$ cat src/rtl/dw_dbp_apb_arb.sv
// rtl/dw_dbp_apb_arb.sv - two-requester debug APB arbiter with auth policy check
//
// Purpose: round-robin arbitration of the debug APB master port between
//   requester 0 (JTAG/DMI) and requester 1 (system debugger), APB SETUP/ACCESS
//   sequencing, and dbgen/niden policy enforcement at grant time.
//
// Ports:
//   clk, rst                 clock, synchronous active-high reset
//   dbg_apb_dbgen/_niden     invasive / non-invasive debug enables
//   rN_req/write/addr/wdata  requester N request (level, held until after ack)
//   rN_ack/rdata/err         requester N single-cycle completion
//   paddr/psel/penable/pwrite/pwdata/prdata/pready/pslverr  APB master
//   arb_busy, arb_owner      status: not idle, current/last granted requester
//
// Optional feature: define DW_DBP_APB_TIMEOUT_EN to bound the ACCESS phase to
//   TIMEOUT wait cycles, after which the access completes with err=1.

module dw_dbp_apb_arb #(
  parameter int ADDR_W  = 16,
  parameter int TIMEOUT = 255
) (
  input  logic              clk,
  input  logic              rst,
  input  logic              dbg_apb_dbgen,
  input  logic              dbg_apb_niden,
  input  logic              r0_req,
  input  logic              r0_write,
  input  logic [ADDR_W-1:0] r0_addr,
  input  logic [31:0]       r0_wdata,
  output logic              r0_ack,
  output logic [31:0]       r0_rdata,
  output logic              r0_err,
  input  logic              r1_req,
  input  logic              r1_write,
  input  logic [ADDR_W-1:0] r1_addr,
  input  logic [31:0]       r1_wdata,
  output logic              r1_ack,
  output logic [31:0]       r1_rdata,
  output logic              r1_err,
  output logic [ADDR_W-1:0] paddr,
  output logic              psel,
  output logic              penable,
  output logic              pwrite,
  output logic [31:0]       pwdata,
  input  logic [31:0]       prdata,
  input  logic              pready,
  input  logic              pslverr,
  output logic              arb_busy,
  output logic              arb_owner
);

  if (TIMEOUT < 1) begin : g_timeout_range_check
    $error("dw_dbp_apb_arb: TIMEOUT must be >= 1");
  end

  typedef enum logic [2:0] {IDLE, SETUP, ACCESS, RESP, DENY} state_t;

  state_t            state;
  logic              last;

  // Grant decision for the current IDLE cycle.
  logic              grant_idx;
  logic              grant_write;
  logic [ADDR_W-1:0] grant_addr;
  logic [31:0]       grant_wdata;
  logic              grant_allow;

`ifdef DW_DBP_APB_TIMEOUT_EN
  localparam int CNT_W = (TIMEOUT < 256) ? 8 : 16;
  logic [CNT_W-1:0]  wait_cnt;
`endif

  always_comb begin
    grant_idx = 1'b0;
    if (r0_req && r1_req) begin
      grant_idx = ~last;
    end else if (r1_req) begin
      grant_idx = 1'b1;
    end
    grant_write = grant_idx ? r1_write : r0_write;
    grant_addr  = grant_idx ? r1_addr  : r0_addr;
    grant_wdata = grant_idx ? r1_wdata : r0_wdata;
    // Writes are invasive; reads only need non-invasive permission.
    grant_allow = grant_write ? dbg_apb_dbgen : (dbg_apb_niden | dbg_apb_dbgen);
  end

  always_ff @(posedge clk) begin
    if (rst) begin
      state     <= IDLE;
      last      <= 1'b1;
      arb_owner <= 1'b0;
      arb_busy  <= 1'b0;
      psel      <= 1'b0;
      penable   <= 1'b0;
      pwrite    <= 1'b0;
      paddr     <= '0;
      pwdata    <= '0;
      r0_ack    <= 1'b0;
      r0_rdata  <= '0;
      r0_err    <= 1'b0;
      r1_ack    <= 1'b0;
      r1_rdata  <= '0;
      r1_err    <= 1'b0;
`ifdef DW_DBP_APB_TIMEOUT_EN
      wait_cnt  <= '0;
`endif
    end else begin
      // Responses are single-cycle; rdata/err are forced low outside ack.
      r0_ack   <= 1'b0;
      r0_rdata <= '0;
      r0_err   <= 1'b0;
      r1_ack   <= 1'b0;
      r1_rdata <= '0;
      r1_err   <= 1'b0;

      case (state)
        IDLE: begin
          if (r0_req || r1_req) begin
            arb_owner <= grant_idx;
            last      <= grant_idx;
            arb_busy  <= 1'b1;
            if (grant_allow) begin
              // Address/direction/data are frozen here for the whole transfer.
              state  <= SETUP;
              psel   <= 1'b1;
              paddr  <= grant_addr;
              pwrite <= grant_write;
              pwdata <= grant_wdata;
            end else begin
              state <= DENY;
              if (grant_idx) begin
                r1_ack <= 1'b1;
                r1_err <= 1'b1;
              end else begin
                r0_ack <= 1'b1;
                r0_err <= 1'b1;
              end
            end
          end
        end

        SETUP: begin
          state   <= ACCESS;
          penable <= 1'b1;
`ifdef DW_DBP_APB_TIMEOUT_EN
          wait_cnt <= '0;
`endif
        end

        ACCESS: begin
          if (pready) begin
            state   <= RESP;
            psel    <= 1'b0;
            penable <= 1'b0;
            if (arb_owner) begin
              r1_ack   <= 1'b1;
              r1_rdata <= pwrite ? 32'h0 : prdata;
              r1_err   <= pslverr;
            end else begin
              r0_ack   <= 1'b1;
              r0_rdata <= pwrite ? 32'h0 : prdata;
              r0_err   <= pslverr;
            end
          end
`ifdef DW_DBP_APB_TIMEOUT_EN
          // This wait cycle is the TIMEOUT-th one: abandon the transfer.
          else if (wait_cnt == CNT_W'(TIMEOUT - 1)) begin
            state   <= RESP;
            psel    <= 1'b0;
            penable <= 1'b0;
            if (arb_owner) begin
              r1_ack <= 1'b1;
              r1_err <= 1'b1;
            end else begin
              r0_ack <= 1'b1;
              r0_err <= 1'b1;
            end
          end else begin
            wait_cnt <= wait_cnt + 1'b1;
          end
`endif
        end

        RESP, DENY: begin
          state    <= IDLE;
          arb_busy <= 1'b0;
        end

        default: begin
          state    <= IDLE;
          arb_busy <= 1'b0;
          psel     <= 1'b0;
          penable  <= 1'b0;
        end
      endcase
    end
  end

endmodule

$ cat config.mk
export PLATFORM = ihp-sg13g2
export DESIGN_NAME = dw_dbp_apb_arb
export DESIGN_NICKNAME = d
export VERILOG_FILES = /design/src/rtl/dw_dbp_apb_arb.sv
export SDC_FILE = /design/constraint.sdc
export NUM_CORES = 1
export LEC_CHECK = 0
export BUFFER_PORTS_ARGS = -buffer_cell sg13g2_buf_2
export CORE_UTILIZATION = 25
export CTS_BUF_LIST = sg13g2_buf_8
export CTS_CLUSTER_SIZE = 4
export DETAILED_ROUTE_END_ITERATION = 7
export GPL_TIMING_DRIVEN = 0
export SLEW_MARGIN = 20
export SYNTH_ARGS = -nofsm -noshare
export SYNTH_HDL_FRONTEND = slang
export SYNTH_SLANG_ARGS = --single-unit
$ cat constraint.sdc
create_clock -name clk -period 1.7 [get_ports clk]
set_input_delay 0.34 -clock clk [delete_from_list [all_inputs] [get_ports clk]]
set_output_delay 0.34 -clock clk [all_outputs]
set_load 0.03 [all_outputs]
$ cat ihp-sg13g2_excerpts/config.mk
# Excerpt of ihp-sg13g2/config.mk
# The design's config.mk overrides what is set with ?=.
export DONT_USE_CELLS += \
sg13g2_lgcp_1 \
sg13g2_sighold \
sg13g2_slgcp_1 \
sg13g2_dfrbp_2
export MIN_ROUTING_LAYER    ?= Metal2
export MAX_ROUTING_LAYER    ?= Metal5
$ cat ihp-sg13g2_excerpts/tech.lef
# Excerpt of ihp-sg13g2/lef/sg13g2_tech.lef
LAYER Metal1
  TYPE ROUTING ;
  DIRECTION HORIZONTAL ;
  PITCH 0.42 ;
  WIDTH 0.16 ;
END Metal1
LAYER Metal2
  TYPE ROUTING ;
  DIRECTION VERTICAL ;
  PITCH 0.48 ;
  WIDTH 0.20 ;
END Metal2
LAYER Metal3
  TYPE ROUTING ;
  DIRECTION HORIZONTAL ;
  PITCH 0.42 ;
  WIDTH 0.20 ;
END Metal3
LAYER Metal4
  TYPE ROUTING ;
  DIRECTION VERTICAL ;
  PITCH 0.48 ;
  WIDTH 0.20 ;
END Metal4
LAYER Metal5
  TYPE ROUTING ;
  DIRECTION HORIZONTAL ;
  PITCH 0.42 ;
  WIDTH 0.20 ;
END Metal5
# Excerpt of ihp-sg13g2/lef/sg13g2_stdcell.lef
SITE CoreSite
  CLASS CORE ;
  SIZE 0.48 BY 3.78 ;
END CoreSite
$ cat ihp-sg13g2_excerpts/setRC.tcl
# Excerpt of ihp-sg13g2/setRC.tcl
# kohm/um and pF/um, for estimates until the routed wires are extracted.
set_layer_rc -layer Metal2 -resistance 2.53519E-03 -capacitance 1.69121E-04
set_layer_rc -layer Metal3 -resistance 1.54329E-03 -capacitance 1.82832E-04
set_layer_rc -layer Metal4 -resistance 6.31424E-04 -capacitance 1.66454E-04
set_layer_rc -layer Metal5 -resistance 6.84051E-04 -capacitance 8.57431E-05
set_wire_rc -signal -resistance 2.07259E-03 -capacitance 1.73072E-04
set_wire_rc -clock -resistance 2.48603E-03 -capacitance 1.44812E-04
$ cat ihp-sg13g2_excerpts/cells.lib
/* Excerpt of the cell library that the flow read, with its values unchanged. It holds, for a
   selection of cell families, the type with the most total area after synthesis of run 1. It also
   covers part of the worst setup path after layout of run 1. Some of that path's arcs have their
   delay table, in full. Other cells, attributes and tables are omitted. */
/* ihp-sg13g2/lib/sg13g2_stdcell_typ_1p20V_25C.lib */
library (sg13g2_stdcell_typ_1p20V_25C) {
  delay_model : table_lookup;
  capacitive_load_unit (1,pf);
  leakage_power_unit : "1pW";
  time_unit : "1ns";
  voltage_unit : "1V";
  nom_temperature : 25;
  nom_voltage : 1.2;
  operating_conditions (sg13g2_stdcell_typ_1p20V_25C) {
    process : 1;
    temperature : 25;
    voltage : 1.2;
  }
  lu_table_template (TIMING_DELAY_7x7ds1) {
    variable_1 : input_net_transition;
    variable_2 : total_output_net_capacitance;
  }
  cell (sg13g2_a21oi_1) {
    area : 9.072;
    cell_leakage_power : 114.477;
    pin (Y) {
      direction : "output";
      function : "!((A1*A2)+B1)";
      max_capacitance : 0.3;
    }
    pin (A1) {
      direction : "input";
      capacitance : 0.00301392;
      rise_capacitance : 0.00298592;
      fall_capacitance : 0.00304192;
    }
    pin (A2) {
      direction : "input";
      capacitance : 0.00304949;
      rise_capacitance : 0.00309582;
      fall_capacitance : 0.00300316;
    }
    pin (B1) {
      direction : "input";
      capacitance : 0.00287829;
      rise_capacitance : 0.0029488;
      fall_capacitance : 0.00280779;
    }
  }
  cell (sg13g2_buf_8) {
    area : 23.5872;
    pin (X) {
      direction : "output";
      function : "A";
      max_capacitance : 2.4;
      timing () {
        related_pin : "A";
        timing_sense : positive_unate;
        timing_type : combinational;
        cell_rise (TIMING_DELAY_7x7ds1) {
          index_1 ("0.0186, 0.0966, 0.174, 0.3294, 0.6408, 1.263, 2.5074");
          index_2 ("0.001, 0.1872, 0.312, 0.5184, 0.864, 1.44, 2.4");
          values ( \
            "0.0558704, 0.128711, 0.172578, 0.244419, 0.365035, 0.565099, 0.898737", \
            "0.0936785, 0.167695, 0.211413, 0.283443, 0.403843, 0.604508, 0.938082", \
            "0.118276, 0.194256, 0.23788, 0.309986, 0.430223, 0.630608, 0.964049", \
            "0.153844, 0.234287, 0.277558, 0.348997, 0.468887, 0.668695, 1.00243", \
            "0.202884, 0.292883, 0.335451, 0.406911, 0.526009, 0.725633, 1.05896", \
            "0.269509, 0.377137, 0.419155, 0.489546, 0.608051, 0.806617, 1.13888", \
            "0.359444, 0.487487, 0.536873, 0.606497, 0.725066, 0.923544, 1.25452" \
          );
        }
      }
    }
    pin (A) {
      direction : "input";
      capacitance : 0.00856578;
      rise_capacitance : 0.00870885;
      fall_capacitance : 0.00842272;
    }
  }
  cell (sg13g2_dfrbpq_1) {
    area : 48.9888;
    cell_leakage_power : 510.516;
    pin (Q) {
      direction : "output";
      function : "IQ";
      max_capacitance : 0.3;
    }
    pin (CLK) {
      direction : "input";
      capacitance : 0.00276968;
      rise_capacitance : 0.00296935;
      fall_capacitance : 0.00253673;
    }
    pin (D) {
      direction : "input";
      capacitance : 0.00141962;
      rise_capacitance : 0.00140953;
      fall_capacitance : 0.00142972;
    }
    pin (RESET_B) {
      direction : "input";
      capacitance : 0.00508666;
      rise_capacitance : 0.00509659;
      fall_capacitance : 0.00507838;
    }
    ff (IQ,IQN) {
      clear : "RESET_B'";
      clocked_on : "CLK";
      next_state : "D";
    }
  }
  cell (sg13g2_mux2_1) {
    area : 18.144;
    cell_leakage_power : 246.339;
    pin (X) {
      direction : "output";
      function : "(!S*A0)+(S*A1)";
      max_capacitance : 0.3;
    }
    pin (A0) {
      direction : "input";
      capacitance : 0.00278055;
      rise_capacitance : 0.00282301;
      fall_capacitance : 0.00273808;
    }
    pin (A1) {
      direction : "input";
      capacitance : 0.00288461;
      rise_capacitance : 0.0029269;
      fall_capacitance : 0.00284232;
    }
    pin (S) {
      direction : "input";
      capacitance : 0.00505031;
      rise_capacitance : 0.00509659;
      fall_capacitance : 0.00500403;
    }
  }
  cell (sg13g2_nand2_1) {
    area : 7.2576;
    cell_leakage_power : 81.2456;
    pin (Y) {
      direction : "output";
      function : "!(A*B)";
      max_capacitance : 0.3;
    }
    pin (A) {
      direction : "input";
      capacitance : 0.00288593;
      rise_capacitance : 0.00292764;
      fall_capacitance : 0.00284422;
    }
    pin (B) {
      direction : "input";
      capacitance : 0.00297812;
      rise_capacitance : 0.00309603;
      fall_capacitance : 0.0028602;
    }
  }
  cell (sg13g2_nor3_1) {
    area : 9.072;
    cell_leakage_power : 95.0841;
    pin (Y) {
      direction : "output";
      function : "!(A+B+C)";
      max_capacitance : 0.3;
    }
    pin (A) {
      direction : "input";
      capacitance : 0.00301098;
      rise_capacitance : 0.00297013;
      fall_capacitance : 0.00305182;
    }
    pin (B) {
      direction : "input";
      capacitance : 0.00302226;
      rise_capacitance : 0.00301265;
      fall_capacitance : 0.00303188;
    }
    pin (C) {
      direction : "input";
      capacitance : 0.00289876;
      rise_capacitance : 0.00297618;
      fall_capacitance : 0.00282134;
    }
  }
  cell (sg13g2_nor3_2) {
    area : 16.3296;
    pin (Y) {
      direction : "output";
      function : "!(A+B+C)";
      max_capacitance : 0.6;
      timing () {
        related_pin : "C";
        timing_sense : negative_unate;
        timing_type : combinational;
        cell_rise (TIMING_DELAY_7x7ds1) {
          index_1 ("0.0186, 0.0966, 0.174, 0.3294, 0.6408, 1.263, 2.5074");
          index_2 ("0.001, 0.0468, 0.078, 0.1296, 0.216, 0.36, 0.6");
          values ( \
            "0.0462979, 0.253526, 0.390759, 0.617562, 0.997037, 1.62928, 2.68308", \
            "0.0695274, 0.282839, 0.420789, 0.648393, 1.02916, 1.66096, 2.71514", \
            "0.0837911, 0.313448, 0.451341, 0.678827, 1.05892, 1.69223, 2.74592", \
            "0.103388, 0.372808, 0.514885, 0.74282, 1.1224, 1.75539, 2.80949", \
            "0.131708, 0.469908, 0.631673, 0.872589, 1.25616, 1.88833, 2.94145", \
            "0.171893, 0.606864, 0.806901, 1.08925, 1.50625, 2.1514, 3.20189", \
            "0.229713, 0.794729, 1.05377, 1.40776, 1.91268, 2.63493, 3.73142" \
          );
        }
      }
    }
    pin (A) {
      direction : "input";
      capacitance : 0.00575969;
      rise_capacitance : 0.00569391;
      fall_capacitance : 0.00582547;
    }
    pin (B) {
      direction : "input";
      capacitance : 0.0057518;
      rise_capacitance : 0.00575015;
      fall_capacitance : 0.00575344;
    }
    pin (C) {
      direction : "input";
      capacitance : 0.00557185;
      rise_capacitance : 0.00574315;
      fall_capacitance : 0.00540054;
    }
  }
}
---- Cells and area after synthesis of run 1, for the excerpt's cell types ----
cells by type
  cell              count  area (µm²)
  dfrbpq_1          125    6,123.6
  nor3_1            98     889.1
  mux2_1            48     870.9
  a21oi_1           56     508.0
  nand2_1           36     261.3
  buf_8             9      212.3
  nor3_2            1      16.3
  other types (23)  152    1,427.9
  all cells         525    10,309.3

---- Cell delays on the worst setup path of the routed design of run 1 ----
Extracted parasitics: loads include the wires, and delays are computed at the effective capacitance, not at the whole load.
start of the path
  path kind ............................... reg2reg
  launch clock arrival .................... 0.3010 ns
arc by arc
  cell      pins    edges       input wire delay (ns)  slew at the input (ns)  load capacitance (pF)  arc delay (ns)  output arrival (ns)
  dfrbpq_1  CLK->Q  rise->fall  0.0000                 0.0263                  0.0087                 0.1768          0.4777
  buf_8     A->X    fall->fall  0.0000                 0.0354                  0.0062                 0.0729          0.5506
  buf_1     A->X    fall->fall  0.0000                 0.0186                  0.0356                 0.1350          0.6856
  nor3_2    C->Y    fall->rise  0.0004                 0.1154                  0.0293                 0.2068          0.8929
  nor2b_2   B_N->Y  rise->rise  0.0004                 0.2174                  0.0096                 0.1779          1.0711
  buf_8     A->X    rise->rise  0.0001                 0.0658                  0.0795                 0.1088          1.1800
  buf_8     A->X    rise->rise  0.0012                 0.0526                  0.0180                 0.0790          1.2601
  buf_1     A->X    rise->rise  0.0001                 0.0238                  0.0472                 0.1836          1.4439
  a21oi_1   A1->Y   rise->fall  0.0010                 0.1971                  0.0037                 0.1067          1.5516
  nor3_1    B->Y    fall->rise  0.0000                 0.0716                  0.0032                 0.1084          1.6600
at the end point
  data arrival time ....................... 1.6600 ns
  data required time ...................... 1.8602 ns
  path slack .............................. 0.2002 ns

==> summary.log, run 1 <==
[critical_path] Top cell by count, worst path sg13g2_buf_8
[worst_hold_path] number of stages on the worst hold path 3
[critical_path] largest fanout on the critical path 8
[layout] fraction of final layout cells with drive strength greater than 1 35.1%
[clocking] cts-stage hold buffer count 0
[floorplan] Vert. Die Dim 238 um
[synth] Cell variety after synth 30
[timing] maximum achievable frequency 0.667 GHz
[timing] slew at the pin closest to its max-slew limit 271 ps
[synth] library cell with the largest summed area after synthesis sg13g2_dfrbpq_1
[placed_design] Routability Congestion 0.600
[floorplan] initial core utilization 25.4%
[status] violations in the final reports max-fanout violations
[critical_path] CP max stage cell sg13g2_nor3_2
[placed_design] Port Buffer Count 257
[floorplan] Die Outline Area 0.0567 mm^2
[layout] area occupied by multi-input gates 0.00340 mm^2
[power] total power 8.87 mW
[timing] final worst-path setup slack 200 ps
[timing] number of setup violations in the final report 0
[power] internal power 7.00 mW
[timing] Worst Clk Skew 8.41 ps
[drt] highest metal layer with signal wires Metal4
[synth] Mapped Avg Cell Area 19.6 um^2
[synth] largest family of logic cells by synthesized area simple AND/OR/NAND/NOR gates
[clocking] Clock Root Buffer sg13g2_buf_8
[power] power density over the cells 591 mW/mm^2
[synth] proportion of synthesized area in mux cells 8.45%
[clocking] insertion delay of the later-clocked pin in the worst-skew pair 300 ps
[power] combinational power share 15.8%
[synth] post-synthesis sequential element count 125
[clocking] buffer levels on the longest clock path 3
[worst_hold_path] hold path endpoint r1_rdata[30]$_SDFF_PP0_
[power] Switch Pwr 1.87 mW
[synth] Cells after Synth 525
[timing] Max-slew headroom 89.2%
[synth] Warnings, synthesis 1
[run] number of max-cap violations 0
[timing] final slew viol count 0
[drt] Post-route DRC 0
[timing] clock period minus final worst setup slack 1500 ps
[timing] number of max-fanout violations in the final report 1
[critical_path] Worst Setup Path Type reg -> reg
[synth] cell types with the largest area share after synthesis sg13g2_dfrbpq_1 (59%), sg13g2_nor3_1 (8.6%), sg13g2_mux2_1 (8.4%)
[timing] Period Utilization, post-route 88.2%
[worst_hold_path] launch instance of the worst min-delay path prdata[30]
[global_route] global-route usage over all layers 6.65%
[clocking] number of buffers added for setup after CTS 0
[global_route] first-pass GRT wire length 42.1 mm
[drt] antenna viol nets, final 0
[critical_path] kind of start point of the critical path flop
[placed_design] post-DP HPWL 23.3 mm
[critical_path] count of cells along the worst register-to-register path 9
[power] power share of the clock group 35.0%
[critical_path] CP max stage delay 210 ps
[synth] share of the synthesized area in compound gates (AO/OA/AOI/OAI) 5.95%
[layout] number of nets in the final layout 1136
[drt] DRC violation total after the first TritonRoute iteration 223
[clocking] H-tree depth 5
[critical_path] flop-to-flop setup slack 200 ps
[drt] total routed wire length on the Metal2 layer 14.8 mm
[worst_hold_path] type of the worst min-delay path in -> reg
[global_route] total congestion overflow 0
[synth] sequential area share after synthesis 59.4%
[floorplan] number of well-tap cells placed 0
[critical_path] cell chain of the critical path buf_8 -> buf_1 -> nor3_2 -> nor2b_2 -> buf_8 -> buf_8 -> buf_1 -> a21oi_1 -> nor3_1
[layout] Antenna Cells 0
[layout] FF+latch area 0.00612 mm^2
[drt] Metal3 wire length 13.8 mm
[critical_path] arrival time of the worst setup path 1660 ps
[critical_path] Crit. End Element flop
[floorplan] area of the core region 0.0406 mm^2
[global_route] maximum number of pins on one net before global-route repair 17
[clocking] Clock Sink Count 125
[global_route] vias in the first global route 5530
[floorplan] die extent in x 238 um
[floorplan] standard-cell rows 53
[floorplan] num ports 259
[clocking] clock-pin slew of the registers on the worst-case setup and hold paths 30 ps
[synth] summed instance area of the synthesized netlist 0.0103 mm^2
[timing] RSZ-0062 raised after global routing false
[synth] xor and xnor fraction of the mapped netlist area 0.141%
[power] worst voltage drop across the vdd grid 9.69 mV
[critical_path] Worst Path Required 1860 ps
[power] Leakage 1690 nW
[drt] wire length reported by the detailed router 28.7 mm
[power] switching share of power 21.1%
[clocking] clock tree from TritonCTS built
[drt] vias after detailed routing 4959
[clocking] number of instances resized during post-cts repair 0
[critical_path] startpoint of the worst register-to-register path state[1]$_SDFFE_PP0P_
[global_route] number of antenna violations at the first check in global routing 0
[drt] Metal4 wire length 96 um
[drt] vias per inst 4.96
[synth] share of the synthesized area in the top cell type 59.4%
[drt] count of TritonRoute iterations in the first routing pass 4
[clocking] number of buffers created by CTS 49
[synth] post-synthesis share of cell area spent on and, or, nand and nor gates 18.5%
[power] relative contribution of sequential cells to total power 49.1%
[layout] Filler Cell Count 2587
[layout] layout-stage area growth over the synthesis result 45.6%
[critical_path] r2r endpoint paddr[13]$_SDFFE_PP0P_
[placed_design] post-place setup slack -22.4 ps
[status] result of the run finished with violations
[drt] wire length per cell 28.7 um
[timing] final count of hold timing violations 0
## layout make-up
type / instances / share of cell area (%)
Buffer: 53 / 4.96
Clock buffer: 49 / 7.70
Clock inverter: 3 / 0.109
Inverter: 6 / 0.218
Multi-Input combinational cell: 340 / 22.7
Sequential cell: 125 / 40.8
Tie cell: 125 / 6.04
Timing Repair Buffer: 298 / 17.5
## registers in the layout (all words and copies together) (netlist names)
name,count
psel,1
r1_ack,1
arb_busy,1
paddr,16
state,3
arb_owner,1
last,1
r1_rdata,32
r0_err,1
penable,1
pwdata,32
r0_ack,1
pwrite,1
r1_err,1
r0_rdata,32
## through the flow
stage	area, um^2	hold slack [ps]	setup TNS [ps]	utilization [%]	std cells
global route	15000	171	0	37.0	999
global placement	13500	279	0	33.4	906
floorplan	11200	317	0	-	649
detailed placement	13800	282	-40.1	34.1	947
finish	15000	204	0	37.0	999
CTS	15000	182	0	37.0	999
## cell usage after synthesis, drive strengths merged
master  count
a21o        2
nand4       1
mux2       48
xnor2       1
dfrbpq    125
nand3b      2
a21oi      56
or3         1
nor4        1
tiehi       1
and2        2
nand3       3
buf        53
a22oi       2
nand2b      6
or2         1
and3        2
nor3       99
inv         6
a221oi      4
nor2b       1
nand2      37
nor2       71
## power groups by stage
stage	clock, mW	sequential [mW]	combinational, mW
floorplan	0	4.57	0.685
global placement	0	4.38	1.35
detailed placement	0	4.39	1.42
CTS	3.17	4.36	1.42
global route	3.32	4.37	1.54
finish	3.11	4.36	1.40
## worst max-delay path by stage
stage          slack [ps]                  start                 endpoint
2_1_floorplan         560                 r0_req   paddr[12]$_SDFFE_PP0P_
3_3_place_gp          170                 r0_req   paddr[10]$_SDFFE_PP0P_
3_5_place_dp          -20                 r0_req   paddr[10]$_SDFFE_PP0P_
4_1_cts               190  state[1]$_SDFFE_PP0P_   paddr[13]$_SDFFE_PP0P_
5_1_grt                80  state[1]$_SDFFE_PP0P_  pwdata[20]$_SDFFE_PP0P_
6_report              200  state[1]$_SDFFE_PP0P_   paddr[13]$_SDFFE_PP0P_
## critical path, delay by kind of cell (launching register included)
family                 cells  cell delay [ps]
buffers and inverters      5              570
and+or+nand+nor            3              500
DFF                        1              180
AOI/OAI and AO/OA          1              110
## per-layer routing
| layer | global-route usage (%) | up-vias |
|---|---|---|
| Metal1 | - | 2718 |
| Metal2 | 15.4 | 2212 |
| Metal3 | 11.5 | 29 |
| Metal4 | 0 | 0 |
| Metal5 | 0 | - |
## kinds of logic after synthesis
kind of cell    Yosys count
mux                      48
compound gates           64
simple gates            227
flops                   125
other cells               1
buf+inv                  59
xor+xnor                  1
## layout by cell type (no fill, tap or decap), types with 2 or more instances in the layout
cell             instances
sg13g2_dfrbpq_1        125
sg13g2_nand3_1           3
sg13g2_buf_2           272
sg13g2_buf_8            58
sg13g2_tiehi           125
sg13g2_and3_1            2
sg13g2_buf_4            15
sg13g2_nand3b_1          2
sg13g2_a22oi_1           2
sg13g2_nor2_1           70
sg13g2_and2_1            2
sg13g2_nand2_1          36
sg13g2_a21oi_1          56
sg13g2_nand2b_1          6
sg13g2_a221oi_1          4
sg13g2_buf_16            2
sg13g2_buf_1            53
sg13g2_nor3_1           98
sg13g2_mux2_1           48
sg13g2_inv_1             9
sg13g2_a21o_1            2
(Power assumes the default switching activity.)
==> run 2: changes to the inputs <==
- BUFFER_PORTS_ARGS: -buffer_cell sg13g2_buf_2 -> -buffer_cell sg13g2_buf_4
- PLACE_DENSITY_LB_ADDON: not set -> 0.15
- RECOVER_POWER: not set -> 25
==> summary.log, run 2 (synthesis gave the netlist of run 1 again) <==
[status] result of the run finished with violations [unchanged]
[status] violations in the final reports max-fanout violations [unchanged]
[layout] Filler Cell Count 2578 [was 2587]
[global_route] total congestion overflow 0 [unchanged]
[critical_path] cell chain of the critical path buf_8 -> buf_1 -> nor3_2 -> nor2b_2 -> buf_8 -> buf_8 -> buf_1 -> a21oi_1 -> nor3_1 [unchanged]
[critical_path] timing startpoint of the critical path state[1]$_SDFFE_PP0P_ [unchanged]
[drt] count of TritonRoute iterations in the first routing pass 4 [unchanged]
[timing] slew at the pin closest to its max-slew limit 254 ps [was 271 ps]
[drt] antenna viol nets, final 0 [unchanged]
[timing] number of setup violations in the final report 0 [unchanged]
[layout] fraction of final layout cells with drive strength greater than 1 29.2% [was 35.1%]
[worst_hold_path] type of the worst min-delay path in -> reg [unchanged]
[clocking] number of buffers added for setup after CTS 0 [unchanged]
[layout] final standard cell count with taps included and fillers excluded 999 [unchanged]
[global_route] number of antenna violations at the first check in global routing 0 [unchanged]
[floorplan] Die Outline Area 0.0567 mm^2 [unchanged]
[floorplan] die extent in x 238 um [unchanged]
[power] relative contribution of sequential cells to total power 48.3% [was 49.1%]
[clocking] clock-pin slew of the registers on the worst-case setup and hold paths 30 ps [about the same]
[power] Leakage 1640 nW [was 1690 nW]
[timing] final slew viol count 0 [unchanged]
[critical_path] Bufs and invs on worst path 5 [unchanged]
[critical_path] flop-to-flop setup slack 180 ps [was 200 ps]
[timing] final count of hold timing violations 0 [unchanged]
[placed_design] post-DP HPWL 23.7 mm [was 23.3 mm]
[clocking] cts-stage hold buffer count 0 [unchanged]
[clocking] number of buffers created by CTS 49 [unchanged]
[critical_path] family with the most delay on the worst path buffers and inverters [unchanged]
[critical_path] Top cell by count, worst path sg13g2_buf_8 [unchanged]
[clocking] number of instances resized during post-cts repair 0 [unchanged]
[global_route] first-pass GRT wire length 43.5 mm [was 42.1 mm]
[power] total power 9.04 mW [was 8.87 mW]
[floorplan] number of well-tap cells placed 0 [unchanged]
[critical_path] Levels on crit path 9 [unchanged]
[layout] most frequent standard cell in the layout excluding fill and tap cells sg13g2_buf_4 [was sg13g2_buf_2]
[timing] maximum achievable frequency 0.659 GHz [was 0.667 GHz]
[layout] commonest cells after routing, fill and taps aside sg13g2_buf_4 (213), sg13g2_dfrbpq_1 (125), sg13g2_tiehi (125) [was sg13g2_buf_2 (272), sg13g2_dfrbpq_1 (125), sg13g2_tiehi (125)]
[placed_design] Routability Congestion 0.587 [was 0.600]
[timing] worst-case hold slack 203 ps [was 204 ps]
[global_route] maximum number of pins on one net before global-route repair 17 [unchanged]
[critical_path] critical path capture point paddr[7]$_SDFFE_PP0P_ [was paddr[13]$_SDFFE_PP0P_]
[layout] FF+latch area 0.00612 mm^2 [unchanged]
[clocking] insertion delay of the later-clocked pin in the worst-skew pair 300 ps [about the same]
[critical_path] Crit. End Element flop [unchanged]
[floorplan] Vert. Die Dim 238 um [unchanged]
[critical_path] largest fanout on the critical path 8 [unchanged]
[drt] vias per inst 4.83 [was 4.96]
[timing] Worst Clk Skew 6.39 ps [was 8.41 ps]
[power] power density over the cells 565 mW/mm^2 [was 591 mW/mm^2]
[global_route] vias in the first global route 5618 [was 5530]
[timing] Max-slew headroom 89.9% [was 89.2%]
[timing] Setup Total Neg Slack 0 ps [unchanged]
[layout] number of nets in the final layout 1136 [unchanged]
[clocking] clock tree from TritonCTS built [unchanged]
[critical_path] CP max stage delay 230 ps [was 210 ps]
[power] internal power 7.14 mW [was 7.00 mW]
[critical_path] Worst Path Required 1870 ps [was 1860 ps]
[placed_design] post-place setup slack 78.3 ps [was -22.4 ps]
[critical_path] r2r endpoint paddr[7]$_SDFFE_PP0P_ [was paddr[13]$_SDFFE_PP0P_]
[power] switching share of power 21.0% [was 21.1%]
[timing] number of max-fanout violations in the final report 1 [unchanged]
[drt] wire length reported by the detailed router 29.2 mm [was 28.7 mm]
[floorplan] num ports 259 [unchanged]
[clocking] H-tree depth 5 [unchanged]
[floorplan] initial core utilization 25.4% [unchanged]
[critical_path] Worst Setup Path Type reg -> reg [unchanged]
[drt] vias after detailed routing 4827 [was 4959]
[timing] final worst-path setup slack 183 ps [was 200 ps]
[timing] Period Utilization, post-route 89.3% [was 88.2%]
[critical_path] CP max stage cell sg13g2_nor3_2 [unchanged]
[clocking] buffer levels on the longest clock path 3 [unchanged]
[power] worst voltage drop across the vdd grid 6.24 mV [was 9.69 mV]
[power] Switch Pwr 1.89 mW [was 1.87 mW]
[layout] area occupied by multi-input gates 0.00340 mm^2 [unchanged]
[critical_path] count of cells along the worst register-to-register path 9 [unchanged]
[clocking] Clock Sink Count 125 [unchanged]
[power] combinational power share 17.0% [was 15.8%]
[power] power share of the clock group 34.7% [was 35.0%]
[placed_design] Port Buffer Count 257 [unchanged]
[floorplan] standard-cell rows 53 [unchanged]
[critical_path] kind of start point of the critical path flop [unchanged]
[run] number of max-cap violations 0 [unchanged]
[clocking] Clock Root Buffer sg13g2_buf_8 [unchanged]
[critical_path] arrival time of the worst setup path 1690 ps [was 1660 ps]
[critical_path] startpoint of the worst register-to-register path state[1]$_SDFFE_PP0P_ [unchanged]
[timing] RSZ-0062 raised after global routing false [unchanged]
[floorplan] area of the core region 0.0406 mm^2 [unchanged]
[global_route] global-route usage over all layers 6.92% [was 6.65%]
[placed_design] Placed Instances 947 [unchanged]
[layout] layout-stage area growth over the synthesis result 55.0% [was 45.6%]
[drt] DRC violation total after the first TritonRoute iteration 181 [was 223]
[layout] Antenna Cells 0 [unchanged]
[timing] clock period minus final worst setup slack 1520 ps [was 1500 ps]
[drt] Post-route DRC 0 [unchanged]
[layout] biggest regs pwdata: 32 flops, r0_rdata: 32 flops, r1_rdata: 32 flops [unchanged]
[drt] wire length per cell 29.2 um [was 28.7 um]
[run 2: cell types whose count changed in the layout (fill, tap and decap cells not counted)]
cell,before,now
sg13g2_buf_1,53,112
sg13g2_buf_4,15,213
sg13g2_buf_2,272,15
[run 2: layout make-up]
cell class,count,share of cell area (%)
Buffer,53,4.65
Clock inverter,3,0.102
Inverter,6,0.204
Timing Repair Buffer,298,22.5
Multi-Input combinational cell,340,21.3
Clock buffer,49,7.23
Tie cell,125,5.68
Sequential cell,125,38.3
[run 2: how the worst min path moves through the flow]
| stage | from | end | slack, ps | depth (start not counted) |
|---|---|---|---|---|
| 2_1_floorplan | state[2]$_SDFFE_PP0P_ | state[1]$_SDFFE_PP0P_ | 320 | 2 |
| 3_3_place_gp | pwdata[8]$_SDFFE_PP0P_ | pwdata[8]$_SDFFE_PP0P_ | 280 | 2 |
| 3_5_place_dp | pwdata[6]$_SDFFE_PP0P_ | pwdata[6]$_SDFFE_PP0P_ | 290 | 2 |
| 4_1_cts | prdata[24] | r0_rdata[24]$_SDFF_PP0_ | 180 | 3 |
| 5_1_grt | prdata[23] | r0_rdata[23]$_SDFF_PP0_ | 170 | 3 |
| 6_report | prdata[13] | r1_rdata[13]$_SDFF_PP0_ | 200 | 3 |
[run 2: per-stage QoR]
step | instance area, um^2 | util, %
floorplan | 11200 | -
global placement | 14900 | 36.8
detailed placement | 15200 | 37.5
CTS | 16400 | 40.4
global route | 16000 | 39.4
finish | 16000 | 39.4
[run 2: per-layer routing]
layer / vias up / wire (um) / track usage [%]
Metal1: 2717 / - / -
Metal2: 2096 / 14200 / 15.0
Metal3: 12 / 15000 / 12.8
Metal4: 2 / 49 / 0
Metal5: - / 7 / 0
[run 2: tightest hold or removal path, cell delays in order]
cell and delay, ps:
sg13g2_buf_4 60, sg13g2_nand2_1 40, sg13g2_nor2_1 30
[run 2: power groups by stage]
stage / registers, mW / logic [mW] / clock network (mW)
detailed placement: 4.40 / 1.57 / 0
finish: 4.36 / 1.54 / 3.14
floorplan: 4.57 / 0.685 / 0
global route: 4.38 / 1.68 / 3.37
CTS: 4.37 / 1.57 / 3.20
global placement: 4.39 / 1.52 / 0
==> run 3: changes to the inputs <==
- SETUP_SLACK_MARGIN: not set -> 0.3
==> summary.log, run 3 (synthesis gave the netlist of run 1 again) <==
[floorplan] die extent in x 238 um [unchanged]
[drt] vias per inst 4.80 [was 4.83]
[drt] Post-route DRC 0 [unchanged]
[drt] wire length per cell 29.2 um [about the same]
[layout] most frequent standard cell in the layout excluding fill and tap cells sg13g2_buf_4 [unchanged]
[clocking] clock-pin slew of the registers on the worst-case setup and hold paths 30 ps [about the same]
[drt] DRC violation total after the first TritonRoute iteration 190 [was 181]
[clocking] Clock Root Buffer sg13g2_buf_8 [unchanged]
[layout] area occupied by multi-input gates 0.00340 mm^2 [unchanged]
[layout] number of nets in the final layout 1139 [was 1136]
[floorplan] initial core utilization 25.4% [unchanged]
[placed_design] post-DP HPWL 23.7 mm [unchanged]
[timing] number of setup violations in the final report 0 [unchanged]
[floorplan] number of well-tap cells placed 0 [unchanged]
[placed_design] Port Buffer Count 257 [unchanged]
[critical_path] kind of start point of the critical path flop [unchanged]
[timing] RSZ-0062 raised after global routing false [unchanged]
[global_route] first-pass GRT wire length 43.5 mm [about the same]
[layout] fraction of final layout cells with drive strength greater than 1 30.9% [was 29.2%]
[placed_design] post-place setup slack 78.3 ps [unchanged]
[layout] final standard cell count with taps included and fillers excluded 1002 [was 999]
[clocking] cts-stage hold buffer count 0 [unchanged]
[power] power density over the cells 565 mW/mm^2 [about the same]
[global_route] global-route usage over all layers 6.92% [about the same]
[floorplan] Vert. Die Dim 238 um [unchanged]
[clocking] Clock Sink Count 125 [unchanged]
[critical_path] Worst Path Required 1870 ps [about the same]
[global_route] number of antenna violations at the first check in global routing 0 [unchanged]
[timing] number of max-fanout violations in the final report 1 [unchanged]
[layout] post-route standard cell area excluding fillers 0.0160 mm^2 [about the same]
[clocking] H-tree depth 5 [unchanged]
[layout] FF+latch area 0.00612 mm^2 [unchanged]
[power] Leakage 1640 nW [about the same]
[power] total power 9.06 mW [was 9.04 mW]
[run] number of max-cap violations 0 [unchanged]
[placed_design] Placed Instances 947 [unchanged]
[layout] Filler Cell Count 2576 [was 2578]
[power] worst voltage drop across the vdd grid 6.24 mV [about the same]
[floorplan] area of the core region 0.0406 mm^2 [unchanged]
[status] violations in the final reports max-fanout violations [unchanged]
[layout] layout-stage area growth over the synthesis result 55.5% [was 55.0%]
[timing] Worst Clk Skew 5.75 ps [was 6.39 ps]
[drt] wire length reported by the detailed router 29.3 mm [was 29.2 mm]
[clocking] number of buffers created by CTS 49 [unchanged]
[floorplan] num ports 259 [unchanged]
[timing] final worst-path setup slack 375 ps [was 183 ps]
[critical_path] Worst Setup Path Type reg -> reg [unchanged]
[layout] commonest cells after routing, fill and taps aside sg13g2_buf_4 (213), sg13g2_dfrbpq_1 (125), sg13g2_tiehi (125) [unchanged]
[critical_path] Crit. End Element flop [unchanged]
[floorplan] Die Outline Area 0.0567 mm^2 [unchanged]
[placed_design] Routability Congestion 0.587 [unchanged]
[timing] maximum achievable frequency 0.755 GHz [was 0.659 GHz]
[drt] antenna viol nets, final 0 [unchanged]
[global_route] vias in the first global route 5623 [was 5618]
[timing] Setup Total Neg Slack 0 ps [unchanged]
[placed_design] Cell Area, Placed 0.0152 mm^2 [unchanged]
[layout] biggest regs pwdata: 32 flops, r0_rdata: 32 flops, r1_rdata: 32 flops [unchanged]
[timing] final count of hold timing violations 0 [unchanged]
[clocking] insertion delay of the later-clocked pin in the worst-skew pair 300 ps [about the same]
[timing] clock period minus final worst setup slack 1330 ps [was 1520 ps]
[timing] Max-slew headroom 90.6% [was 89.9%]
[timing] final slew viol count 0 [unchanged]
[critical_path] arrival time of the worst setup path 1500 ps [was 1690 ps]
[status] result of the run finished with violations [unchanged]
[clocking] buffer levels on the longest clock path 3 [unchanged]
[worst_hold_path] type of the worst min-delay path in -> reg [unchanged]
[clocking] clock tree from TritonCTS built [unchanged]
[floorplan] standard-cell rows 53 [unchanged]
[drt] vias after detailed routing 4810 [was 4827]
[critical_path] largest fanout on the critical path 8 [unchanged]
[drt] count of TritonRoute iterations in the first routing pass 4 [unchanged]
[timing] slew at the pin closest to its max-slew limit 235 ps [was 254 ps]
[timing] Period Utilization, post-route 77.9% [was 89.3%]
[global_route] maximum number of pins on one net before global-route repair 17 [unchanged]
[global_route] total congestion overflow 0 [unchanged]
[layout] Antenna Cells 0 [unchanged]
-- run 3: cell types whose count changed in the layout (fill, tap and decap cells not counted), sizes merged --
cell	previous run	this run
buf	400	403
-- run 3: area by class of cell --
| class | count | share of cell area (%) |
|---|---|---|
| Tie cell | 125 | 5.66 |
| Buffer | 53 | 4.64 |
| Sequential cell | 125 | 38.2 |
| Clock buffer | 49 | 7.21 |
| Inverter | 6 | 0.204 |
| Timing Repair Buffer | 301 | 22.8 |
| Multi-Input combinational cell | 340 | 21.2 |
| Clock inverter | 3 | 0.102 |
-- run 3: layer usage --
layer	track usage (%)	vias up	routed length (um)
Metal1	-	2721	-
Metal5	0	-	0
Metal4	0	0	39
Metal3	12.8	6	15000
Metal2	15.0	2083	14200
-- run 3: report_power, final --
part	internal (mW)	switching, mW	total (mW)
combinational	0.766	0.793	1.56
clock	2.11	1.03	3.14
sequential	4.29	0.0788	4.37
-- run 3: worst paths after layout --
| check | startpoint | to | slack (ps) | cells after the start |
|---|---|---|---|---|
| max | state[1]$_SDFFE_PP0P_ | paddr[5]$_SDFFE_PP0P_ | 370 | 9 |
| min | prdata[13] | r1_rdata[13]$_SDFF_PP0_ | 200 | 3 |
| max reg2reg | state[1]$_SDFFE_PP0P_ | paddr[5]$_SDFFE_PP0P_ | 370 | 9 |
| min reg2reg | pwdata[6]$_SDFFE_PP0P_ | pwdata[6]$_SDFFE_PP0P_ | 290 | 2 |
-- run 3: metrics by stage --
step	hold slack (ps)	util, %
5_1_grt	170	39.5
6_report	203	39.5
4_1_cts	181	40.5
3_5_place_dp	286	37.5
2_1_floorplan	317	-
3_3_place_gp	284	36.8
-- run 3: worst max-delay path, stage by stage, from the launching register on --
cell	delay, ps
sg13g2_dfrbpq_1	180
sg13g2_buf_8	70
sg13g2_buf_2	110
sg13g2_nor3_2	150
sg13g2_nand2b_1	90
sg13g2_buf_2	130
sg13g2_buf_4	100
sg13g2_buf_1	140
sg13g2_nor3_1	170
sg13g2_nor3_1	60
-- run 3: what timing repair did --
action	4_1_cts	5_1_grt
setup endpoints to repair	46	76
pin swaps	1	1
resized for setup	7	11
setup buffers	2	1
endpoints found under the hold margin	0	0
